<file path="config.mk">
export PLATFORM = ihp-sg13g2
export DESIGN_NAME = instr_fetch_unit
export DESIGN_NICKNAME = d
export VERILOG_FILES = /design/src/rtl/instr_fetch_unit.sv
export SDC_FILE = /design/constraint.sdc
export NUM_CORES = 1
export LEC_CHECK = 0
export BUFFER_PORTS_ARGS = -buffer_cell sg13g2_buf_2
export CAP_MARGIN = 20
export CORE_MARGIN = 30
export CORE_UTILIZATION = 37
export CTS_CLUSTER_SIZE = 8
export DETAILED_ROUTE_END_ITERATION = 16
export PLACE_DENSITY = 0.68
export SYNTH_ARGS = -nofsm -noshare
export SYNTH_HDL_FRONTEND = slang
export SYNTH_SLANG_ARGS = --single-unit
</file>
<file path="constraint.sdc">
create_clock -name Clock -period 1.6 [get_ports Clock]
set_input_delay 0.08 -clock Clock [delete_from_list [all_inputs] [get_ports Clock]]
set_output_delay 0.08 -clock Clock [all_outputs]
set_load 0.01 [all_outputs]
</file>
<file path="src/rtl/instr_fetch_unit.sv">
// Instruction fetch stage: PC, imem req/ack handshake, instruction FIFO and branch redirect.
// Optional perf counters (PerfDiscard/PerfStall) are built only when IFETCH_PERF_CNT_EN is defined.
module instr_fetch_unit #(
    parameter int unsigned       ADDR_W     = 8,
    parameter int unsigned       INSTR_W    = 24,
    parameter logic [ADDR_W-1:0] RESET_PC   = '0,
    parameter int unsigned       FIFO_DEPTH = 2
) (
    input  logic               Clock,
    input  logic               ResetN,
    output logic               ImemReq,
    output logic [ADDR_W-1:0]  ImemAddr,
    input  logic               ImemAck,
    input  logic [INSTR_W-1:0] ImemData,
    input  logic               Halt,
    input  logic               BranchTaken,
    input  logic [ADDR_W-1:0]  BranchTarget,
    output logic               InstrValid,
    input  logic               DecReady,
    output logic [INSTR_W-1:0] Instr,
    output logic [ADDR_W-1:0]  InstrPc,
    output logic [3:0]         Opcode,
    output logic [15:0]        PerfDiscard,
    output logic [15:0]        PerfStall
);

    localparam int unsigned PTR_W = $clog2(FIFO_DEPTH);
    localparam int unsigned CNT_W = $clog2(FIFO_DEPTH + 1);

    typedef enum logic [1:0] {IDLE, FETCH, WAIT} state_t;

    state_t             state_q, state_d;
    logic [ADDR_W-1:0]  pc_q, pc_d, addr_q, addr_d;
    logic               req_q, req_d, discard_q, discard_d;
    logic [INSTR_W-1:0] data_q [FIFO_DEPTH];
    logic [ADDR_W-1:0]  pcb_q  [FIFO_DEPTH];
    logic [PTR_W-1:0]   rd_ptr_q, wr_ptr_q;
    logic [CNT_W-1:0]   count_q, count_d, count_pop;
    logic               pop, push, drop;

    always_comb begin
        state_d   = state_q;
        pc_d      = pc_q;
        addr_d    = addr_q;
        req_d     = req_q;
        discard_d = discard_q;
        push      = 1'b0;
        drop      = 1'b0;
        pop       = (count_q != '0) && DecReady && !BranchTaken;
        count_pop = pop ? count_q - CNT_W'(1) : count_q;

        unique case (state_q)
            IDLE: state_d = FETCH;
            FETCH: begin
                if (!BranchTaken && !Halt && (count_pop < CNT_W'(FIFO_DEPTH))) begin
                    req_d   = 1'b1;
                    addr_d  = pc_q;
                    state_d = WAIT;
                end
            end
            WAIT: begin
                if (ImemAck) begin
                    drop      = discard_q || BranchTaken;
                    push      = !drop;
                    discard_d = 1'b0;
                    if (push) begin
                        pc_d = pc_q + ADDR_W'(1);
                    end
                    // Back-to-back fetch only when the slot for the next response is guaranteed.
                    if (push && !Halt && ((count_pop + CNT_W'(1)) < CNT_W'(FIFO_DEPTH))) begin
                        addr_d = pc_q + ADDR_W'(1);
                    end else begin
                        req_d   = 1'b0;
                        state_d = FETCH;
                    end
                end else if (BranchTaken) begin
                    discard_d = 1'b1;
                end
            end
            default: state_d = IDLE;
        endcase

        if (BranchTaken) begin
            pc_d = BranchTarget;
        end
    end

    always_comb begin
        count_d = count_q;
        if (BranchTaken) begin
            count_d = '0;
        end else if (push && !pop) begin
            count_d = count_q + CNT_W'(1);
        end else if (!push && pop) begin
            count_d = count_q - CNT_W'(1);
        end
    end

    always_ff @(posedge Clock or negedge ResetN) begin
        if (!ResetN) begin
            state_q   <= IDLE;
            pc_q      <= RESET_PC;
            addr_q    <= RESET_PC;
            req_q     <= 1'b0;
            discard_q <= 1'b0;
            count_q   <= '0;
            rd_ptr_q  <= '0;
            wr_ptr_q  <= '0;
        end else begin
            state_q   <= state_d;
            pc_q      <= pc_d;
            addr_q    <= addr_d;
            req_q     <= req_d;
            discard_q <= discard_d;
            count_q   <= count_d;
            if (BranchTaken) begin
                rd_ptr_q <= '0;
                wr_ptr_q <= '0;
            end else begin
                if (push) wr_ptr_q <= wr_ptr_q + PTR_W'(1);
                if (pop)  rd_ptr_q <= rd_ptr_q + PTR_W'(1);
            end
        end
    end

    always_ff @(posedge Clock) begin
        if (push) begin
            data_q[wr_ptr_q] <= ImemData;
            pcb_q[wr_ptr_q]  <= addr_q;
        end
    end

    assign ImemReq    = req_q;
    assign ImemAddr   = addr_q;
    assign InstrValid = (count_q != '0);
    assign Instr      = InstrValid ? data_q[rd_ptr_q] : '0;
    assign InstrPc    = InstrValid ? pcb_q[rd_ptr_q]  : '0;
    assign Opcode     = Instr[INSTR_W-1 -: 4];

`ifdef IFETCH_PERF_CNT_EN
    logic [15:0] perf_disc_q, perf_stall_q;

    always_ff @(posedge Clock or negedge ResetN) begin
        if (!ResetN) begin
            perf_disc_q  <= '0;
            perf_stall_q <= '0;
        end else begin
            if (drop && (perf_disc_q != 16'hFFFF)) begin
                perf_disc_q <= perf_disc_q + 16'd1;
            end
            if (InstrValid && !DecReady && (perf_stall_q != 16'hFFFF)) begin
                perf_stall_q <= perf_stall_q + 16'd1;
            end
        end
    end

    assign PerfDiscard = perf_disc_q;
    assign PerfStall   = perf_stall_q;
`else
    assign PerfDiscard = '0;
    assign PerfStall   = '0;
`endif

endmodule

</file>
==> reports/metrics.yaml, run 1 <==
whs_endpoint: "pc_q[4]"
path_class: "reg2out"
most_common_cell_after_layout_fill_and_taps_aside: "sg13g2_buf_2"
metal4RoutedLength_um: 80
max_slew_margin_vs_limit_pct: 87.9
die_w_um: 207
failing_checks: "fanout limit"
netlist_area_um2: 8010
grt_start_max_net_pins: 17
fmax_ghz: 0.732
finalWorstPathRequiredPeriod_ns: 1.37
io_pins: 116
detail_route.drc_violations: 0
grt.overflow.total: 0
instances_no_fill: 625
grt_pass1_vias: 3400
totalNegativeSetupSlack_ns: 0
multi_input_area_um2: 3040
setup_viol: 0
core_area_um2: 21000
timing_max_transition_violations_final: 0
timing.critical_path.from_type: "flop"
clk-insertion-delay-late_ns: 0.30
insertedDiodeCount: 0
nWellTaps: 0
numPortBuffers: 83
reg2reg_setup_slack_ns: 0.24
final_layout_size_suffix_gt1_share_pct: 17.8
synth_top_cells_by_area: "sg13g2_dfrbpq_1, sg13g2_mux2_1, sg13g2_a21oi_1"
regArea_um2: 4310
postRouteWirelength_mm: 16.7
weighted_congestion_at_the_end_of_routability_driven_global_placement: 0.533
hp-class: "in2reg"
rsz0062_at_grt: "no"
gr_usage_total_pct: 5.20
dieArea_um2: 42900
ys_seq_area_share_pct: 53.9
post_layout_util_pct: 49.7
metal3WireLength_mm: 7.77
capturing_element_type_of_the_critical_path: "output pin"
synth_top_area_share_pct: 53.9
regToRegEndpoint: "pcb_q[0][7]"
clock-root-buffer: "sg13g2_buf_8"
floorplan.rows: 38
number_of_antenna_violations_at_the_first_check_in_global_routing: 0
tritoncts_num_sinks: 88
ant_nets: 0
worst_ep_arrival_time_ns: 1.29
grt_pass1_wl_mm: 24.5
ys_seq_elements: 88
clockBufferDepth: 2
most-common-layout-cells: "sg13g2_buf_2, sg13g2_dfrbpq_1, sg13g2_mux2_1"
vdd_ir_drop_max_mv: 4.91
max_slew.worst_pin.slew_ns: 0.305
post-route-period-util_pct: 85.4
finClkSkew_ns: 0.00841
ys.warnings.count: 1
timing_hold_violations_final: 0
synthCells: 410
fin_nets: 657
hold_slack_ns: 0.0206
initial_core_util_pct: 38.1
worstRegToRegCells: 6
cap_viol_max_count: 0
worst_hold_launch: "BranchTarget[4]"
totalPowerFinal_mw: 6.97
r2r-start: "state_q[1]"
clkSlewWorstSetupHoldPaths_ns: 0.03
num_vias: 3126
place_inst: 566
drt-vias-per-instance: 5.00
htree_num_levels: 4
detailedPlacementHpwl_mm: 13.5
run_status: "finished with violations"
min_delay_path_depth: 3
metal2Wirelength_mm: 8.87
netlist_cell_types: 30
drt-wirelength-per-cell_um: 26.8
number_of_cts_inserted_buffers: 17
flow.area_growth_from_synthesis_pct: 30.5
p_leak_nw: 728
syn-mean-instance-area_um2: 19.5
first_iter_violations: 82
clock_tree_from_tritoncts: "built"
synth_largest_area_cell: "sg13g2_dfrbpq_1"
cellPowerDensity_nw_per_um2: 667
crit_path_max_fanout: 7
worst_ep_required_time_ns: 1.52
layout.filler_cells: 1202
floorplan.die.height_um: 207
drt_pre_antenna_iters: 4
fanout_violations: 1
[worst max-delay path, stage by stage (launching register included)]
cell	delay, ns
sg13g2_dfrbpq_1	0.23
sg13g2_nor2_1	0.27
sg13g2_buf_2	0.20
sg13g2_buf_1	0.14
sg13g2_a21oi_1	0.06
sg13g2_buf_2	0.10
[worst max-delay path by stage]
stage | slack [ns] | end | cells after the start | start
6_report | 0.23 | Instr[11] | 5 | count_q[1]
5_1_grt | 0.1 | InstrPc[5] | 5 | count_q[1]
4_1_cts | 0.17 | Instr[13] | 5 | count_q[1]
3_5_place_dp | 0.22 | data_q[0][16] | 6 | state_q[0]
3_3_place_gp | 0.25 | data_q[0][23] | 6 | state_q[1]
2_1_floorplan | 0.46 | pcb_q[1][0] | 7 | state_q[1]
[synth_stat cells]
master           number
sg13g2_dfrbpq_1      88
sg13g2_mux2_1        72
sg13g2_buf_1         48
sg13g2_nand2_1       46
sg13g2_a21oi_1       41
sg13g2_nand2b_1      35
sg13g2_o21ai_1       10
sg13g2_nor2_1         9
sg13g2_xnor2_1        9
sg13g2_xor2_1         8
sg13g2_nor2b_1        6
sg13g2_buf_8          5
sg13g2_a22oi_1        4
sg13g2_nand3_1        4
sg13g2_buf_16         3
sg13g2_inv_1          3
sg13g2_nand4_1        3
sg13g2_nand3b_1       2
sg13g2_nor2_2         2
sg13g2_or2_1          2
sg13g2_a21o_1         1
sg13g2_and2_1         1
sg13g2_and2_2         1
sg13g2_buf_2          1
sg13g2_buf_4          1
sg13g2_nor3_1         1
sg13g2_nor3_2         1
sg13g2_or4_1          1
sg13g2_tiehi          1
sg13g2_tielo          1
[sequential cells by signal, indices dropped and copies added, names as in the netlist]
| name | count |
|---|---|
| ImemAddr | 8 |
| ImemReq | 1 |
| count_q | 2 |
| data_q | 48 |
| discard_q | 1 |
| pc_q | 8 |
| pcb_q | 16 |
| rd_ptr_q | 1 |
| state_q | 2 |
| wr_ptr_q | 1 |
[per-stage QoR]
step	setup slack [ns]	instance area, um^2
6_report	0.234	10400
5_1_grt	0.0964	10400
4_1_cts	0.169	10400
3_5_place_dp	0.223	9100
3_3_place_gp	0.252	9100
2_1_floorplan	0.458	8690
[layout make-up]
class,instances,share of cell area [%]
Clock inverter,8,0.417
Multi-Input combinational cell,259,29.1
Tie cell,96,6.67
Timing Repair Buffer,154,15.2
Sequential cell,88,41.3
Inverter,3,0.156
Clock buffer,17,7.18
[logic make-up after synthesis]
| logic type | count (synthesis) | share of synthesized area [%] |
|---|---|---|
| xor gates and xnor gates | 17 | 3.08 |
| AOI/OAI and AO/OA | 56 | 6.48 |
| and+or+nand+nor | 114 | 12.1 |
| DFF | 88 | 53.9 |
| muxes | 72 | 16.3 |
| buffers and inverters | 61 | 8.02 |
| other | 2 | 0.181 |
[where the power goes]
| group | switching (mW) | internal [mW] |
|---|---|---|
| clock network | 0.680 | 1.51 |
| logic | 0.317 | 0.467 |
| registers | 0.257 | 3.74 |
| total | 1.25 | 5.71 |
[per-layer routing]
| layer | global-route usage, % | share of wire, % |
|---|---|---|
| Metal2 | 12.2 | 53 |
| Metal3 | 8.90 | 46 |
| Metal4 | 0 | 0.48 |
| Metal5 | 0 | 0 |
[repair_timing]
item | 4_1_cts | 5_1_grt
hold buffers | 34 | 0
endpoints found under the hold margin | 64 | 0
resized for setup | 0 | 0
setup buffers | 0 | 0
Power figures use the tool's default switching activity.
==> run 2, diff against run 1 <==
GPL_TIMING_DRIVEN = 0   (was unset)
==> run 2 against run 1 <==
Effect of this change:
- the flow still finishes with violations (fanout limit)
- register-to-register slack worse by 0.15 ns
- setup slack lost 0.14 ns
- clock skew increased by 0.0024 ns
- combinational power up 3.7%
- critical path type is now reg2reg
- critical endpoint is now pcb_q[1][6]
- largest power group unchanged
==> reports/metrics.yaml, run 2 (synthesis results as in run 1) <==
fin_nets: 702  # was 657
fmax_ghz: 0.663  # was 0.732 GHz
numPortBuffers: 83  # unchanged
timing_hold_violations_final: 0  # unchanged
timing.critical_path.from_type: "flop"  # unchanged
crit_path_cell_trace: "nand3b_1 -> nor3_2 -> buf_8 -> buf_2 -> and2_2 -> buf_8 -> buf_16 -> buf_4 -> mux2_1"  # was nor2_1 -> buf_2 -> buf_1 -> a21oi_1 -> buf_2
grt.overflow.total: 0  # unchanged
most_common_cell_after_layout_fill_and_taps_aside: "sg13g2_buf_2"  # unchanged
reg_top3: "data_q x48, pcb_q x16"  # unchanged
clock_tree_from_tritoncts: "built"  # unchanged
critical_path.top_delay_family: "buffers and inverters"  # unchanged
core_area_um2: 21000  # unchanged
setup_viol: 0  # unchanged
metal3WireLength_mm: 7.97  # was 7.77 mm
max_flop_register: "data_q"  # unchanged
max_slew.worst_pin.slew_ns: 0.298  # was 0.305 ns
fanout_violations: 1  # unchanged
metal4RoutedLength_um: 87  # was 80 um
crit_path_max_fanout: 8  # was 7
initial_core_util_pct: 38.1  # unchanged
critical-path-slowest-cell: "sg13g2_dfrbpq_1"  # was sg13g2_nor2_1
io_pins: 116  # unchanged
cellPowerDensity_nw_per_um2: 636  # was 667 nW/um^2
number_of_cts_inserted_buffers: 17  # unchanged
max_slew_margin_vs_limit_pct: 88.1  # was 87.9%
p_leak_nw: 709  # was 728 nW
detail_route.drc_violations: 0  # unchanged
grt_pass1_vias: 3641  # was 3,400
nWellTaps: 0  # unchanged
worstRegToRegCells: 9  # was 6
floorplan.die.height_um: 207  # unchanged
r2r-start: "state_q[1]"  # unchanged
grt_pass1_wl_mm: 26.7  # was 24.5 mm
final_layout_size_suffix_gt1_share_pct: 18.4  # was 17.8%
timing_max_transition_violations_final: 0  # unchanged
clock-root-buffer: "sg13g2_buf_8"  # unchanged
clkSlewWorstSetupHoldPaths_ns: 0.03  # about the same
totalNegativeSetupSlack_ns: 0  # unchanged
most-common-layout-cells: "sg13g2_buf_2, sg13g2_dfrbpq_1, sg13g2_mux2_1"  # unchanged
run_status: "finished with violations"  # unchanged
count_of_buffer_and_inverter_cells_on_the_critical_path: 5  # was 3
hp-class: "in2reg"  # unchanged
insertedDiodeCount: 0  # unchanged
worst_hold_launch: "DecReady"  # was BranchTarget[4]
weighted_congestion_at_the_end_of_routability_driven_global_placement: 0.520  # was 0.533
rsz0062_at_grt: "no"  # unchanged
post-route-period-util_pct: 94.2  # was 85.4%
capturing_element_type_of_the_critical_path: "flop"  # was output pin
flow.area_growth_from_synthesis_pct: 37.3  # was 30.5%
finalWorstPathRequiredPeriod_ns: 1.51  # was 1.37 ns
failing_checks: "fanout limit"  # unchanged
finClkSkew_ns: 0.0108  # was 0.00841 ns
largest_reg_flops: 48  # unchanged
gr_usage_total_pct: 5.73  # was 5.20%
drt-wirelength-per-cell_um: 27.2  # was 26.8 um
worst_ep_arrival_time_ns: 1.67  # was 1.29 ns
regToRegEndpoint: "pcb_q[1][6]"  # was pcb_q[0][7]
preCtsSetupSlack_ns: -0.161  # was 0.223 ns
num_vias: 3271  # was 3,126
drt-vias-per-instance: 4.88  # was 5.00
clk-insertion-delay-late_ns: 0.30  # about the same
path_class: "reg2reg"  # was reg2out
ant_nets: 0  # unchanged
vdd_ir_drop_max_mv: 15.1  # was 4.91 mV
whs_endpoint: "rd_ptr_q"  # was pc_q[4]
layout.filler_cells: 1146  # was 1,202
final_critical_path_setup_slack_ns: 0.0927  # was 0.234 ns
grt_start_max_net_pins: 17  # unchanged
postRouteWirelength_mm: 18.2  # was 16.7 mm
first_iter_violations: 135  # was 82
drt_pre_antenna_iters: 4  # unchanged
die_w_um: 207  # unchanged
crit_top_cell: "sg13g2_buf_8"  # was sg13g2_buf_2
htree_num_levels: 4  # unchanged
detailedPlacementHpwl_mm: 14.5  # was 13.5 mm
dieArea_um2: 42900  # unchanged
clockBufferDepth: 2  # unchanged
metal2Wirelength_mm: 10.1  # was 8.87 mm
number_of_antenna_violations_at_the_first_check_in_global_routing: 0  # unchanged
reg2reg_setup_slack_ns: 0.09  # was 0.24 ns
cap_viol_max_count: 0  # unchanged
floorplan.rows: 38  # unchanged
max_stage_delay_ns: 0.24  # was 0.27 ns
hold_slack_ns: 0.0675  # was 0.0206 ns
worst_ep_required_time_ns: 1.77  # was 1.52 ns
tritoncts_num_sinks: 88  # unchanged
min_delay_path_depth: 4  # was 3
-- run 2: cell count changes in the layout (fill, tap and decap cells not counted), sizes merged --
cell | before | now
dlygate4sd3 | 34 | 33
buf | 137 | 183
-- run 2: area by class of cell --
class | instances | area (um^2) | share of cell area (%)
buffer | 58 | 626 | 5.70
clock buffer | 17 | 749 | 6.82
clock inverter | 8 | 43.5 | 0.396
inverter | 3 | 16.3 | 0.149
multi-input combinational | 259 | 3040 | 27.7
sequential | 88 | 4310 | 39.2
tie | 96 | 697 | 6.34
timing repair buffer | 141 | 1500 | 13.7
-- run 2: through the flow --
stage / power, mW / cells / area (um^2) / util (%)
final: 6.99 / 670 / 11000 / 52.3
after global routing: 7.25 / 670 / 11000 / 52.3
after CTS: 7.02 / 669 / 10900 / 52.0
after detailed placement: 4.75 / 611 / 9610 / 45.7
after global placement: 4.70 / 587 / 9440 / 44.9
after floorplan: 4.45 / 504 / 8690 / -
-- run 2: worst max-delay path by stage --
stage | start | end | slack, ns | cells past startpoint
global placement | state_q[1] | data_q[1][8] | 0.33 | 7
global route | state_q[1] | pcb_q[1][6] | 0.001 | 9
detailed placement | state_q[1] | data_q[1][17] | -0.16 | 9
CTS | rd_ptr_q | Opcode[2] | 0.001 | 8
finish | state_q[1] | pcb_q[1][6] | 0.09 | 9
floorplan | state_q[1] | pcb_q[1][0] | 0.46 | 7
-- run 2: worst register-to-register path: cells and delay by family (launching register included) --
family	cells	stage delay (ns)
multiplexers	1	0.18
buffers and inverters	5	0.52
flip-flops	1	0.24
AND/OR/NAND/NOR	3	0.44
-- run 2: layer usage --
metal	vias up	share of wire, %	track usage [%]
Metal1	1830	-	-
Metal2	1426	56	14.3
Metal3	15	44	9.18
Metal4	0	0.48	0
Metal5	-	0	0
-- run 2: what timing repair did --
| item | CTS | global route |
|---|---|---|
| setup endpoints to repair | 24 | 22 |
| setup buffers | 1 | 0 |
| pin swaps | 1 | 2 |
| gates cloned | 0 | 0 |
| endpoints found under the hold margin | 56 | 2 |
| hold buffers | 32 | 1 |
| gates resized for setup | 4 | 8 |
-- run 2: where the power goes --
group	total, mW	switching (mW)	internal [mW]
sequential	3.97	0.233	3.73
combinational	0.812	0.326	0.486
clock	2.21	0.696	1.51
total	6.99	1.26	5.73
==> run 3, diff against run 2 <==
ABC_AREA = 1   (was unset)
SETUP_SLACK_MARGIN = 0.2   (was unset)
==> run 3 against run 2 <==
Effect of this change:
- the run still ends with fanout limit unresolved
- critical path depth is 5 higher
- wire length is 5.0% higher
- flip-flop and latch count stayed put
- sequential power is 7.3% higher
- clock skew is 0.0037 ns lower
- clock-buffer cell count stayed put
- first-iteration DRC count stayed put
- global-route usage is 0.20 points higher
- critical endpoint is now data_q[0][11]
- largest cell class unchanged
- largest power group unchanged
==> reports/metrics.yaml, run 3 <==
run_status: "finished with violations"  # unchanged
failing_checks: "fanout limit"  # unchanged
timing_max_transition_violations_final: 0  # unchanged
clkSlewWorstSetupHoldPaths_ns: 0.03  # about the same
grt.overflow.total: 0  # unchanged
clock_tree_from_tritoncts: "built"  # unchanged
placement.cell_area_um2: 9810  # was 9610 um^2
fanout_violations: 1  # unchanged
timing_hold_violations_final: 0  # unchanged
final_critical_path_setup_slack_ns: 0.294  # was 0.0927 ns
rsz0062_at_grt: "yes"  # was no
synth_top_area_share_pct: 52.9  # was 53.9%
max_slew.worst_pin.slew_ns: 0.247  # was 0.298 ns
multiplexer_fraction_of_the_synthesized_cell_area_pct: 0  # was 16.3%
post-synth-top-count-cell: "sg13g2_o21ai_1"  # was sg13g2_dfrbpq_1
detailedPlacementHpwl_mm: 15.0  # was 14.5 mm
worst_ep_required_time_ns: 1.77  # about the same
largest_reg_flops: 48  # unchanged
vdd_ir_drop_max_mv: 7.28  # was 15.1 mV
flow.area_growth_from_synthesis_pct: 38.9  # was 37.3%
crit_path_start: "ImemAck"  # was state_q[1]
synth_xor_xnor_area_share_pct: 1.60  # was 3.08%
insertedDiodeCount: 0  # unchanged
ys.warnings.count: 1  # unchanged
totalPowerFinal_mw: 8.97  # was 6.99 mW
most_common_cell_after_layout_fill_and_taps_aside: "sg13g2_o21ai_1"  # was sg13g2_buf_2
initial_core_util_pct: 37.4  # was 38.1%
place_inst: 760  # was 611
worst_ep_arrival_time_ns: 1.48  # was 1.67 ns
instances_no_fill: 821  # was 670
htree_num_levels: 4  # unchanged
syn-mean-instance-area_um2: 14.8  # was 19.5 um^2
drt-vias-per-instance: 4.88  # about the same
max_flop_register: "data_q"  # unchanged
fin_nets: 853  # was 702
grt_pass1_wl_mm: 28.2  # was 26.7 mm
most-common-layout-cells: "sg13g2_o21ai_1, sg13g2_nand2_1, sg13g2_buf_2"  # was sg13g2_buf_2, sg13g2_dfrbpq_1, sg13g2_mux2_1
hp-class: "in2reg"  # unchanged
finalWorstPathRequiredPeriod_ns: 1.31  # was 1.51 ns
final_layout_size_suffix_gt1_share_pct: 19.1  # was 18.4%
synth_top_cells_by_area: "sg13g2_dfrbpq_1, sg13g2_o21ai_1, sg13g2_nand2_1"  # was sg13g2_dfrbpq_1, sg13g2_mux2_1, sg13g2_a21oi_1
path_class: "in2reg"  # was reg2reg
post_layout_util_pct: 51.9  # was 52.3%
number_of_cts_inserted_buffers: 17  # unchanged
postRouteWirelength_mm: 19.1  # was 18.2 mm
timing.critical_path.from_type: "primary input"  # was flop
capturing_element_type_of_the_critical_path: "flop"  # unchanged
drt-wirelength-per-cell_um: 23.3  # was 27.2 um
netlist_area_um2: 8140  # was 8010 um^2
clock-root-buffer: "sg13g2_buf_8"  # unchanged
hold_slack_ns: 0.0181  # was 0.0675 ns
tritoncts_num_sinks: 88  # unchanged
number_of_antenna_violations_at_the_first_check_in_global_routing: 0  # unchanged
ys_seq_elements: 88  # unchanged
reg_top3: "data_q x48, pcb_q x16"  # unchanged
post_synth_most_frequent_cells: "sg13g2_o21ai_1, sg13g2_nand2_1, sg13g2_dfrbpq_1"  # was sg13g2_dfrbpq_1, sg13g2_mux2_1, sg13g2_buf_1
die_w_um: 208  # was 207 um
clockBufferDepth: 2  # unchanged
grt_start_max_net_pins: 17  # unchanged
synth_comb_area_leader: "compound AO/OA/AOI/OAI gates"  # was multiplexers
nWellTaps: 0  # unchanged
floorplan.die.height_um: 208  # was 207 um
r2r-start: "state_q[0]"  # was state_q[1]
cellPowerDensity_nw_per_um2: 793  # was 636 nW/um^2
clk-insertion-delay-late_ns: 0.30  # about the same
ant_nets: 0  # unchanged
gr_usage_total_pct: 5.94  # was 5.73%
floorplan.rows: 39  # was 38
num_vias: 4007  # was 3,271
preCtsSetupSlack_ns: -0.163  # was -0.161 ns
grt_pass1_vias: 4134  # was 3,641
synth-simple-area-share_pct: 13.4  # was 12.1%
cap_viol_max_count: 0  # unchanged
drt_pre_antenna_iters: 4  # unchanged
numPortBuffers: 83  # unchanged
netlist_cell_types: 24  # was 30
worstRegToRegCells: 10  # was 9
totalNegativeSetupSlack_ns: 0  # unchanged
synthCells: 551  # was 410
crit_path_max_fanout: 8  # unchanged
synth-compound-area-share_pct: 17.8  # was 6.48%
fmax_ghz: 0.766  # was 0.663 GHz
weighted_congestion_at_the_end_of_routability_driven_global_placement: 0.538  # was 0.520
dominantRegCellSynth: "sg13g2_dfrbpq_1"  # unchanged
ys_seq_area_share_pct: 52.9  # was 53.9%
dieArea_um2: 43400  # was 42,900 um^2
worst_hold_launch: "BranchTarget[7]"  # was DecReady
p_leak_nw: 730  # was 709 nW
post-route-period-util_pct: 81.6  # was 94.2%
detail_route.drc_violations: 0  # unchanged
finClkSkew_ns: 0.00714  # was 0.0108 ns
layout.cell_area.non_filler_um2: 11300  # was 11,000 um^2
first_iter_violations: 135  # unchanged
setup_viol: 0  # unchanged
min_delay_path_depth: 3  # was 4
io_pins: 116  # unchanged
max_slew_margin_vs_limit_pct: 90.2  # was 88.1%
synth_largest_area_cell: "sg13g2_dfrbpq_1"  # unchanged
core_area_um2: 21800  # was 21,000 um^2
run 3: cell types whose count changed in the layout (fill, tap and decap cells not counted), moves of 9 or more:
cell,delta
sg13g2_mux2_1,-72
sg13g2_nand2b_1,-35
sg13g2_inv_1,+80
sg13g2_o21ai_1,+104
sg13g2_buf_4,+9
sg13g2_nand2_1,+56
sg13g2_nor2_1,+9
run 3: report_power, final:
group,switching [mW],internal (mW)
clock,0.709,1.51
sequential,0.264,3.99
combinational,1.42,1.07
run 3: per-layer routing:
layer | GRT usage (%) | vias up | wire length, um
Metal5 | 0 | - | 0
Metal4 | 0 | 0 | 319
Metal3 | 9.98 | 70 | 8770
Metal2 | 14.2 | 1722 | 10000
Metal1 | - | 2215 | -
run 3: kinds of logic (layout without fill, tap and decap cells):
| logic type | after synthesis | in the layout |
|---|---|---|
| buffers and inverters | 151 | 327 |
| XOR/XNOR | 9 | 9 |
| AND/OR/NAND/NOR | 142 | 142 |
| flip-flops | 88 | 88 |
| other | 2 | 96 |
| AO/OA/AOI/OAI | 159 | 159 |
run 3: what timing repair did:
action | CTS | global route
pin swaps | 0 | 2
endpoints found under the hold margin | 55 | 0
setup endpoints to repair | 96 | 72
gates resized for setup | 30 | 15
hold buffers | 31 | 0
setup buffers | 1 | 4
run 3: final timing paths:
kind | to | slack (ns)
min in group asynchronous | state_q[0] | 0.14
setup reg to reg | ImemAddr[4] | 0.32
hold / removal | pc_q[7] | 0.02
max in group asynchronous | ImemAddr[7] | 1.15
setup / recovery | data_q[0][11] | 0.29
hold reg to reg | data_q[0][0] | 0.29
run 3: critical path: stages:
cell	delay (ns)
sg13g2_dlygate4sd3_1	0.36
sg13g2_buf_2	0.09
sg13g2_inv_1	0.06
sg13g2_nor3_2	0.04
sg13g2_nand2_2	0.04
sg13g2_buf_4	0.12
sg13g2_inv_4	0.05
sg13g2_nand2_2	0.04
sg13g2_buf_4	0.10
sg13g2_buf_4	0.13
sg13g2_buf_4	0.12
sg13g2_buf_2	0.13
sg13g2_nand2_1	0.08
sg13g2_o21ai_1	0.05
run 3: layout make-up:
type / count / area, um^2
fill: 1259 / 10500
sequential: 88 / 4310
multi-input combinational: 310 / 2690
timing repair buffer: 151 / 1650
clock buffer: 17 / 749
tie: 96 / 697
buffer: 62 / 659
inverter: 89 / 503
clock inverter: 8 / 43.5
